===== src/rtl/phys_free_list.sv =====
// Physical register free list: circular tag buffer with speculative head,
// commit head and tail. FREELIST_ERROR_CHK_EN adds a sticky misuse flag.
module phys_free_list #(
    parameter int PHYS_ADDRWIDTH = 6,
    parameter int NUM_ARCH       = 32
) (
    input  logic                      CLK,
    input  logic                      RESET,
    input  logic                      FREEZE,
    input  logic                      tFL_allocReq_IN,
    output logic [PHYS_ADDRWIDTH-1:0] fFL_headReg_OUT,
    output logic                      fFL_empty_OUT,
    output logic [PHYS_ADDRWIDTH:0]   fFL_count_OUT,
    input  logic                      tFL_releaseReq_IN,
    input  logic [PHYS_ADDRWIDTH-1:0] tFL_releaseReg_IN,
    input  logic                      tFL_retireAlloc_IN,
    input  logic                      tFL_flush_IN,
    output logic                      fFL_error_OUT
);
    localparam int PW       = PHYS_ADDRWIDTH + 1;
    localparam int NUM_PHYS = 1 << PHYS_ADDRWIDTH;
    localparam int NUM_FREE = NUM_PHYS - NUM_ARCH;
    localparam logic [PW-1:0] FULL_OCC   = PW'(NUM_PHYS);
    localparam logic [PW-1:0] RESET_TAIL = PW'(NUM_FREE);

    logic [PHYS_ADDRWIDTH-1:0] fl_buf [NUM_PHYS];
    logic [PW-1:0] spec_head, commit_head, tail;
    logic [PW-1:0] spec_next, commit_next, tail_next;
    logic [PW-1:0] count, occupancy;
    logic          empty, full, head_eq;
    logic          do_alloc, do_release, do_retire;

    always_comb begin
        count      = tail - spec_head;
        occupancy  = tail - commit_head;
        empty      = (count == '0);
        full       = (occupancy == FULL_OCC);
        head_eq    = (commit_head == spec_head);
        // a flush discards the speculative head, so a same-cycle alloc is dropped
        do_alloc   = tFL_allocReq_IN && !empty && !tFL_flush_IN;
        do_release = tFL_releaseReq_IN && !full;
        do_retire  = tFL_retireAlloc_IN && !head_eq;
        commit_next = commit_head + PW'(do_retire);
        spec_next   = tFL_flush_IN ? commit_next : spec_head + PW'(do_alloc);
        tail_next   = tail + PW'(do_release);
    end

    always_ff @(posedge CLK) begin
        if (!RESET) begin
            spec_head   <= '0;
            commit_head <= '0;
            tail        <= RESET_TAIL;
            for (int i = 0; i < NUM_PHYS; i++)
                fl_buf[i] <= (i < NUM_FREE) ? PHYS_ADDRWIDTH'(NUM_ARCH + i) : '0;
        end else if (!FREEZE) begin
            spec_head   <= spec_next;
            commit_head <= commit_next;
            tail        <= tail_next;
            if (do_release)
                fl_buf[tail[PHYS_ADDRWIDTH-1:0]] <= tFL_releaseReg_IN;
        end
    end

    assign fFL_count_OUT   = count;
    assign fFL_empty_OUT   = empty;
    assign fFL_headReg_OUT = fl_buf[spec_head[PHYS_ADDRWIDTH-1:0]];

`ifdef FREELIST_ERROR_CHK_EN
    logic error_q;
    logic misuse;

    assign misuse = (tFL_allocReq_IN && empty) ||
                    (tFL_releaseReq_IN && full) ||
                    (tFL_retireAlloc_IN && head_eq);

    always_ff @(posedge CLK) begin
        if (!RESET)
            error_q <= 1'b0;
        else if (!FREEZE && misuse)
            error_q <= 1'b1;
    end

    assign fFL_error_OUT = error_q;
`else
    assign fFL_error_OUT = 1'b0;
`endif

endmodule


===== config.mk =====
export PLATFORM = ihp-sg13g2
export DESIGN_NAME = phys_free_list
export DESIGN_NICKNAME = d
export VERILOG_FILES = /design/src/rtl/phys_free_list.sv
export SDC_FILE = /design/constraint.sdc
export NUM_CORES = 1
export LEC_CHECK = 0
export BUFFER_PORTS_ARGS = -buffer_cell sg13g2_buf_2
export CAP_MARGIN = 20
export CORE_MARGIN = 18
export CORE_UTILIZATION = 25
export DETAILED_ROUTE_END_ITERATION = 7
export GPL_TIMING_DRIVEN = 0
export MAX_ROUTING_LAYER = Metal4
export SETUP_SLACK_MARGIN = 0.4
export SKIP_LAST_GASP = 1
export SLEW_MARGIN = 40
export SYNTH_ARGS = -nofsm -noshare
export SYNTH_HDL_FRONTEND = slang
export SYNTH_SLANG_ARGS = --single-unit

===== constraint.sdc =====
create_clock -name CLK -period 4.6 [get_ports CLK]
set_clock_uncertainty 0.1 [all_clocks]
set_input_delay 0.92 -clock CLK [delete_from_list [all_inputs] [get_ports CLK]]
set_output_delay 0.92 -clock CLK [all_outputs]
set_load 0.01 [all_outputs]

==> impl_results.md, run 1 <==
- CTS tree: built
- Via count: 16.4k
- Kind of critical path: flop to primary output
- Well Taps: 0
- Vias in the first global route: 16.9k
- Share of cells above drive strength 1: 7.28%
- Max cap viols: 0
- Die width: 430 um
- RSZ-0062 raised after global routing: no
- Synth Instances: 1,977
- Crit path top cell by count: buf_1
- Largest net degree at the start of global routing: 9
- Post-route ant nets: 0
- Clk buf depth: 3
- Sequential Area: 20,100 um2
- Area of the multi-input gates: 16,700 um2
- Top cells by area in the synthesized netlist: dfrbpq_1 (52%), mux4_1 (12%), mux2_1 (8.4%)
- Period utilization: 88.0%
- Area Overhead vs Synth: 18.7%
- Synthesis Warnings: 1
- Buffers plus inverters on the worst setup path: 6
- Global Route Usage Sum: 9.84%
- Setup_tns: 0 ns
- Leak Pwr: 7040 nW
- H-tree depth: 3
- Cts bufs inserted: 61
- Worst setup margin: 0.552 ns
- DR vias/cell: 6.24
- Worst-path cell chain: buf_1, buf_1, buf_1, buf_1, buf_1, mux4_1, mux4_1, mux4_1, buf_2
- First-pass GRT wire length: 144,000 um
- Iteration-0 DRC Markers: 1,156
- # clock sinks: 411
- Slowest cell on crit path: buf_1
- Top-count cell post-synth: dfrbpq_1
- Top-area cell type share of the netlist area: 51.8%
- Number of inserted diodes: 0
- Post-synth top area cell: dfrbpq_1
- Max Clk Rate: 247 MHz
- Period minus WS final: 4.05 ns
- CP max stage delay: 0.40 ns
- Power Density: 179 nW/um2
- Clock latency on the worst-skew pair: 0.29 ns
- Core box area: 155,000 um2
- Post-synthesis sequential area ratio: 51.8%
- Seq cells post-synth: 411
- Post-synth top cells: dfrbpq_1 (411), nand2_1 (299), mux2_1 (180)
- CP Launch Type: flop
- CP max FO: 8
- CP Capture Type: primary output
- Row count: 104
- Nets: 2,635
- Die height: 430 um
- CP delay by family, top: buffers and inverters
- Post-Syn Area per Cell: 19.7 um2
- Run status: finished, final reports clean
- Routed wirelength normalized by instance count: 39.2 um
- RePlAce Congestion: 0.593
- Worst Path Required: 3.58 ns
- Rel. slew slack: 77.3%
- DRC Markers: 0
- Max-fanout violation count: 0
- Netlist Area Pre-Place: 38,900 um2
- Initial antenna violation count: 0
- Hold Path Class: flop to flop
- Fill cells: 10.1k
- Port Buffer Count: 17
- Yosys cell types: 36
- Worst-path clk slew: 0.02 ns
- Final slew viol count: 0
- CP arrival: 3.03 ns
- Most used DFF post-synth: dfrbpq_1
- DIE AREA: 185,000 um2
- Maximum VDD drop: 0.00349 V
- Hold Violations, Final: 0
- Worst slack, placed: 0.500 ns
- Drt pass-1 iters: 5
- Post-DP HPWL: 82,000 um
- Initial Util: 25.1%
- # IOs: 28
- Setup-failing EPs final: 0
- Total wire length: 103,000 um
- Grt ovf: 0
- Worst-margin pin slew: 0.568 ns
- CTS root buf: buf_16
==> worst paths after layout <==
kind	to	slack, ns	startpoint	cells past startpoint
max reg2reg	fl_buf[46][2]$_SDFFCE_PN0P_	2.27	tail[2]$_SDFFE_PN0N_	15
min reg2reg	fl_buf[54][3]$_SDFFCE_PN0P_	0.19	fl_buf[54][3]$_SDFFCE_PN0P_	2
min	fl_buf[54][3]$_SDFFCE_PN0P_	0.19	fl_buf[54][3]$_SDFFCE_PN0P_	2
max	fFL_headReg_OUT[1]	0.55	flop	9
==> sequential cells by signal, indices dropped and copies added (netlist names), named ones only <==
signal,cells
fl_buf,384
spec_head,7
commit_head,7
tail,7
==> cells by family (layout without fill, tap and decap cells) <==
group | after synthesis | count (layout) | synth area share (%)
flops | 411 | 411 | 51.8
compound gates | 257 | 257 | 6.07
other cells | 2 | 412 | 0.0373
simple gates | 713 | 713 | 15.0
xor+xnor | 45 | 45 | 1.68
buf+inv | 249 | 487 | 5.22
mux | 300 | 300 | 20.2
==> layer usage <==
metal,GRT usage (%),vias to the layer above,routed length [um]
Metal5,-,-,0
Metal4,0.277,0,5320
Metal3,12.5,511,49300
Metal2,16.1,7756,48400
Metal1,-,8107,-
==> worst reg2reg max path, stage delays in order, from the launching register on <==
cell      delay [ns]
dfrbpq_1        0.18
buf_4           0.10
buf_1           0.22
xnor2_1         0.11
nand4_1         0.06
nor4_1          0.05
nor3_2          0.19
nand3_1         0.12
buf_1           0.13
nand2b_1        0.14
buf_2           0.16
nor2_1          0.15
buf_2           0.15
buf_1           0.21
nand2_1         0.09
o21ai_1         0.05
==> layout by cell type, fill, tap and decap left out, drive strengths merged <==
master    n
or3       2
a221oi    2
nor2     82
and3      2
and2    126
mux4    120
nand3b    1
xor2     12
a22oi     4
nor2b    13
xnor2    33
nand2b   66
buf     469
nand4     7
a21o      3
nor3     72
tiehi   411
o21ai   171
tielo     1
or2       4
inv      18
nand2   300
dfrbpq  411
nand3    35
mux2    180
nor4      3
a21oi    77
==> through the flow <==
step	cells	power, mW	utilization (%)	hold slack [ns]	cell area [um2]
after detailed placement	2559	5.07	27.8	0.181	43100
after CTS	2625	8.23	29.8	0.189	46100
after floorplan	2387	4.92	-	0.166	41900
after global placement	2404	5.03	27.1	0.176	42000
final	2625	8.25	29.8	0.186	46100
after global routing	2625	8.40	29.8	0.202	46100
==> repair_timing <==
item,in CTS,in global routing
setup buffers,0,0
endpoints found under the setup margin,5,5
hold endpoints to repair,0,0
gates resized for setup,3,3
hold buffers,0,0
==> power by group <==
part	internal [mW]	total, mW	switching (mW)
Sequential	4.71	4.71	0.00216
Combinational	0.0890	0.331	0.242
Clock	2.08	3.21	1.12
==> final cells by class <==
type | instances | area share [%]
flip-flops and latches | 411 | 43.6
tie cells | 412 | 6.48
plain buffers | 231 | 4.19
clock buffers | 66 | 6.49
multi-input cells | 1315 | 36.2
repair buffers | 172 | 2.80
inverters | 18 | 0.212
(Power assumes the default switching activity.)
==> inputs of run 2 (changes only) <==
==> constraint.sdc (replaced) <==
create_clock -name CLK -period 3.95 [get_ports CLK]
set_clock_uncertainty 0.1 [all_clocks]
set_input_delay 0.395 -clock CLK [delete_from_list [all_inputs] [get_ports CLK]]
set_output_delay 0.395 -clock CLK [all_outputs]
set_load 0.01 [all_outputs]
==> run 2 against run 1 <==
Against the previous run:
- via count is 0.34% higher
- die area stayed put
- critical path depth stayed put
- register-to-register slack worse by 0.63 ns
- global-route usage hardly changed
- non-clock buffer count stayed put
- core utilization hardly changed
- combinational power is 17% higher
- flip-flop and latch count stayed put
- critical path type unchanged
==> impl_results.md, run 2 (synthesis results as in run 1) <==
- Final slew viol count: 0 (unchanged)
- Sequential Area: 20,100 um2 (unchanged)
- Worst slack, placed: 0.375 ns (-0.125 ns)
- Max cap viols: 0 (unchanged)
- Clock latency on the worst-skew pair: 0.29 ns (about the same)
- Kind of critical path: flop to primary output
- Iteration-0 DRC Markers: 1,143 (-1.1%)
- Combinational Power Share: 4.0% (about the same)
- Final Instance Count excl. Fillers: 2,625 (unchanged)
- Vias in the first global route: 16.9k (unchanged)
- Setup-failing EPs final: 0 (unchanged)
- Via count: 16.4k (+0.34%)
- CTS root buf: buf_16
- Die height: 430 um (unchanged)
- Setup_tns: 0 ns (unchanged)
- Initial Util: 25.1% (unchanged)
- Share of cells above drive strength 1: 7.47% (+0.19 points)
- # IOs: 28 (unchanged)
- Maximum VDD drop: 0.00407 V (+17%)
- Area Overhead vs Synth: 18.7% (about the same)
- CP Capture Type: primary output
- CTS tree: built
- Total power: 9.61 mW (+16%)
- Routed wirelength normalized by instance count: 39.2 um (about the same)
- Rel. slew slack: 77.3% (about the same)
- DR vias/cell: 6.26 (+0.34%)
- Fill cells: 10.1k (+0.0099%)
- Internal Dissipation: 8.01 mW (+16%)
- Global Route Usage Sum: 9.84% (about the same)
- Worst setup margin: 0.575 ns (+0.0227 ns)
- # clock sinks: 411 (unchanged)
- Initial antenna violation count: 0 (unchanged)
- RSZ-0062 raised after global routing: no
- Core box area: 155,000 um2 (unchanged)
- Leak Pwr: 7040 nW (about the same)
- Row count: 104 (unchanged)
- Period utilization: 85.4%
- Cts bufs inserted: 61 (unchanged)
- First-pass GRT wire length: 144,000 um (about the same)
- Well Taps: 0 (unchanged)
- Post-route ant nets: 0 (unchanged)
- H-tree depth: 3 (unchanged)
- Max-fanout violation count: 0 (unchanged)
- Post-CTS Hold Buffers: 0 (unchanged)
- Number of inserted diodes: 0 (unchanged)
- Drt pass-1 iters: 5 (unchanged)
- CP max FO: 8 (unchanged)
- Most frequent cells in the layout: dfrbpq_1 (411), tiehi (411), nand2_1 (299)
- Inst Count DP: 2,559 (unchanged)
- Max Clk Rate: 296 MHz
- Sw power: 1.59 mW (+17%)
- Largest net degree at the start of global routing: 9 (unchanged)
- CP Launch Type: flop
- DIE AREA: 185,000 um2 (unchanged)
- Total wire length: 103,000 um (about the same)
- Clock share of power: 38.9% (about the same)
- Worst-margin pin slew: 0.568 ns (-0.000182 ns)
- DRC Markers: 0 (unchanged)
- Largest Register: fl_buf
- Worst Path Required: 3.45 ns (-0.13 ns)
- Hold Violations, Final: 0 (unchanged)
- CP arrival: 2.88 ns (-0.15 ns)
- Sw Share: 16.5% (+0.023 points)
- Hold WS: 0.186 ns (+0.00000900 ns)
- Clk buf depth: 3 (unchanged)
- Seq pwr share: 57.1% (about the same)
- Die width: 430 um (unchanged)
- Worst-path clk slew: 0.02 ns (about the same)
- Hold Path Class: flop to flop
- Area of the multi-input gates: 16,700 um2 (unchanged)
- Grt ovf: 0 (unchanged)
- Port Buffer Count: 17 (unchanged)
- Run status: finished, final reports clean
- Post-DP HPWL: 82,000 um (unchanged)
- Nets: 2,635 (unchanged)
- Max reg flops: 384 (unchanged)
- Power Density: 208 nW/um2 (+16%)
- RePlAce Congestion: 0.593 (unchanged)
- Period minus WS final: 3.37 ns
run 2: cell count changes in the layout (fill, tap and decap cells not counted):
cell   previous run  this run
buf_1           287       282
buf_4             4         5
buf_2           109       113
run 2: area by class of cell:
class,count,share of cell area [%]
multi-input cells,1315,36.2
clock buffers,66,6.49
repair buffers,172,2.82
flip-flops and latches,411,43.6
inverters,18,0.212
plain buffers,231,4.19
tie cells,412,6.48
run 2: layer usage:
metal,vias up,routed length (um),global-route usage (%)
Metal5,-,0,-
Metal4,0,5050,0.277
Metal3,506,49300,12.5
Metal2,7803,48600,16.1
Metal1,8120,-,-
run 2: final timing paths:
check / from / to / slack [ns] / cells past startpoint
worst max-delay path: flop / fFL_headReg_OUT[3] / 0.58 / 9
worst min-delay path: fl_buf[54][3]$_SDFFCE_PN0P_ / fl_buf[54][3]$_SDFFCE_PN0P_ / 0.19 / 2
worst max register to register: tail[2]$_SDFFE_PN0N_ / fl_buf[46][2]$_SDFFCE_PN0P_ / 1.64 / 15
worst min register to register: fl_buf[54][3]$_SDFFCE_PN0P_ / fl_buf[54][3]$_SDFFCE_PN0P_ / 0.19 / 2
run 2: through the flow:
stage	utilization (%)	cell area (um2)
final	29.8	46200
after global routing	29.8	46200
after CTS	29.8	46100
after detailed placement	27.8	43100
after global placement	27.1	42000
after floorplan	-	41900
run 2: worst max-delay path, cell delays in order, from the launching register on:
cell,delay (ns)
dfrbpq_1,0.23
buf_1,0.26
buf_2,0.23
buf_2,0.29
buf_1,0.19
buf_1,0.38
mux4_1,0.36
mux4_1,0.25
mux4_1,0.27
buf_2,0.12
run 2: repair_timing:
item | CTS | global route
resized for setup | 6 | 6
setup buffers | 0 | 0
gates cloned | 0 | 0
setup endpoints to repair | 5 | 6
run 2: power by group through the flow:
| stage | combinational [mW] | sequential [mW] | clock, mW |
|---|---|---|---|
| floorplan | 0.205 | 5.53 | 0 |
| global placement | 0.328 | 5.53 | 0 |
| detailed placement | 0.374 | 5.53 | 0 |
| CTS | 0.376 | 5.48 | 3.73 |
| global route | 0.416 | 5.48 | 3.88 |
| finish | 0.387 | 5.48 | 3.74 |
==> inputs of run 3 (changes only) <==
==> constraint.sdc (replaced) <==
create_clock -name CLK -period 3.45 [get_ports CLK]
set_clock_uncertainty 0.1 [all_clocks]
set_input_delay 0.345 -clock CLK [delete_from_list [all_inputs] [get_ports CLK]]
set_output_delay 0.345 -clock CLK [all_outputs]
set_load 0.01 [all_outputs]
==> run 3 against run 2 <==
Against the previous run:
- register-to-register slack got worse by 0.51 ns
- sequential share of layout area fell by 0.11 points
- core utilization rose by 0.076 points
- wire length about the same
- via count is 0.26% lower
- flip-flop and latch count is the same
- first-iteration DRC count decreased by 6.0%
==> impl_results.md, run 3 (synthesis results as in run 1) <==
- Period utilization: 83.7%
- Max Clk Rate: 346 MHz
- Routed wl Metal3: 49,400 um (+0.26%)
- Max reg flops: 384 (unchanged)
- Die width: 430 um (unchanged)
- Rel. slew slack: 80.7% (+3.4 points)
- Clk buf depth: 3 (unchanged)
- DRT Metal2 WL: 49,200 um (+1.3%)
- Post-route ant nets: 0 (unchanged)
- Post-CTS Setup Bufs: 0 (unchanged)
- Hold path endpoint: fl_buf[54][3]$_SDFFCE_PN0P_
- Via count: 16.4k (-0.26%)
- CTS root buf: buf_16
- Maximum VDD drop: 0.00467 V (+15%)
- CP arrival: 2.44 ns (-0.44 ns)
- Worst-case reg-to-reg path depth: 15 (unchanged)
- Number of inserted diodes: 0 (unchanged)
- Area of the multi-input gates: 16,700 um2 (unchanged)
- DRC Markers: 0 (unchanged)
- # clock sinks: 411 (unchanged)
- Well Taps: 0 (unchanged)
- Die height: 430 um (unchanged)
- Largest net degree at the start of global routing: 9 (unchanged)
- Final core occ: 29.9% (+0.076 points)
- Hold path depth: 2 (unchanged)
- Final slew viol count: 0 (unchanged)
- Vias in the first global route: 16.9k (+0.083%)
- Fill cells: 10.1k (-0.12%)
- CTS tree: built
- Worst Path Required: 3.00 ns (-0.45 ns)
- Hold Violations, Final: 0 (unchanged)
- Power Density: 238 nW/um2 (+14%)
- CP max FO: 8 (unchanged)
- Hold WS: 0.187 ns (+0.000204 ns)
- Hold Startpoint: fl_buf[54][3]$_SDFFCE_PN0P_
- Port Buffer Count: 17 (unchanged)
- Largest Register: fl_buf
- # IOs: 28 (unchanged)
- Grt ovf: 0 (unchanged)
- RR Endpoint: fl_buf[45][4]$_SDFFCE_PN0P_
- Setup-failing EPs final: 0 (unchanged)
- DR vias/cell: 6.24 (-0.26%)
- Max cap viols: 0 (unchanged)
- Period minus WS final: 2.89 ns
- CP Launch Type: flop
- Post-CTS Hold Buffers: 0 (unchanged)
- Hold Path Class: flop to flop
- Initial Util: 25.1% (unchanged)
- Nets: 2,635 (unchanged)
- Row count: 104 (unchanged)
- Reg2reg setup slack: 1.13 ns (-0.51 ns)
- Routed wirelength normalized by instance count: 39.2 um (about the same)
- First-pass GRT wire length: 144,000 um (about the same)
- H-tree depth: 3 (unchanged)
- Share of cells above drive strength 1: 8.19% (+0.72 points)
- Global Route Usage Sum: 9.84% (about the same)
- CP Capture Type: primary output
- Area Overhead vs Synth: 19.0%
- Cts bufs inserted: 61 (unchanged)
- Routed length on Metal4: 4380 um (-13%)
- RSZ-0062 raised after global routing: yes
- Most frequent cells in the layout: dfrbpq_1 (411), tiehi (411), nand2_1 (299)
- Total wire length: 103,000 um (about the same)
- Leak Pwr: 7040 nW (about the same)
- Kind of critical path: flop to primary output
- Worst-margin pin slew: 0.484 ns (-0.0843 ns)
- Max-fanout violation count: 0 (unchanged)
- Clock latency on the worst-skew pair: 0.30 ns (about the same)
- RePlAce Congestion: 0.593 (unchanged)
- Setup_tns: 0 ns (unchanged)
- Post-DP HPWL: 82,000 um (unchanged)
- Initial antenna violation count: 0 (unchanged)
- Core box area: 155,000 um2 (unchanged)
- DIE AREA: 185,000 um2 (unchanged)
- Worst r2r src: tail[2]$_SDFFE_PN0N_
- Run status: finished, final reports clean
- Iteration-0 DRC Markers: 1,074 (-6.0%)
- Drt pass-1 iters: 5 (unchanged)
- Total power: 11.0 mW (+15%)
- Sequential Area: 20,100 um2 (unchanged)
- Worst-path clk slew: 0.03 ns (about the same)
==> run 3: cell count changes in the layout (fill, tap and decap cells not counted) <==
cell	previous run	this run
buf_1	282	263
buf_2	113	120
buf_4	5	15
buf_8	2	4
==> run 3: worst max-delay path by stage <==
stage | cells past startpoint | to
after floorplan | 6 | fFL_headReg_OUT[0]
after global placement | 7 | fFL_headReg_OUT[2]
after detailed placement | 9 | fFL_headReg_OUT[2]
after CTS | 9 | fFL_headReg_OUT[1]
after global routing | 9 | fFL_headReg_OUT[2]
final | 8 | fFL_headReg_OUT[1]
==> run 3: cell type report <==
class                   count  area share, %
flip-flops and latches    411           43.5
multi-input cells        1315           36.1
clock buffers              66           6.47
tie cells                 412           6.46
plain buffers             231           4.22
repair buffers            172           3.03
inverters                  18          0.212
==> run 3: worst max-delay path: stages (launching register included) <==
cell and delay (ns):
dfrbpq_1 0.17, buf_2 0.19, buf_1 0.21, buf_2 0.25
buf_1 0.23, buf_2 0.29, mux4_1 0.38, mux4_1 0.29
buf_2 0.12
==> run 3: power breakdown <==
part / internal (mW) / switching [mW]
combinational: 0.120 / 0.324
sequential: 6.28 / 0.00285
clock: 2.78 / 1.49
==> run 3: repair_timing <==
action / 4_1_cts / 5_1_grt
resized for setup: 35 / 10
endpoints found under the setup margin: 6 / 6
hold endpoints to repair: 0 / 0
==> run 3: per-layer routing <==
metal / track usage (%) / vias to the layer above / share of wire, %
Metal1: - / 8107 / -
Metal5: - / - / 0
Metal4: 0.277 / 0 / 4.2
Metal3: 12.5 / 464 / 48
Metal2: 16.1 / 7816 / 48
==> run 3: stage by stage <==
step	instance area, um2	cells	worst slack (ns)
after detailed placement	43100	2559	-0.0751
after global placement	42000	2404	0.384
after CTS	46200	2625	0.405
after global routing	46300	2625	0.383
after floorplan	41900	2387	1.41
final	46300	2625	0.561
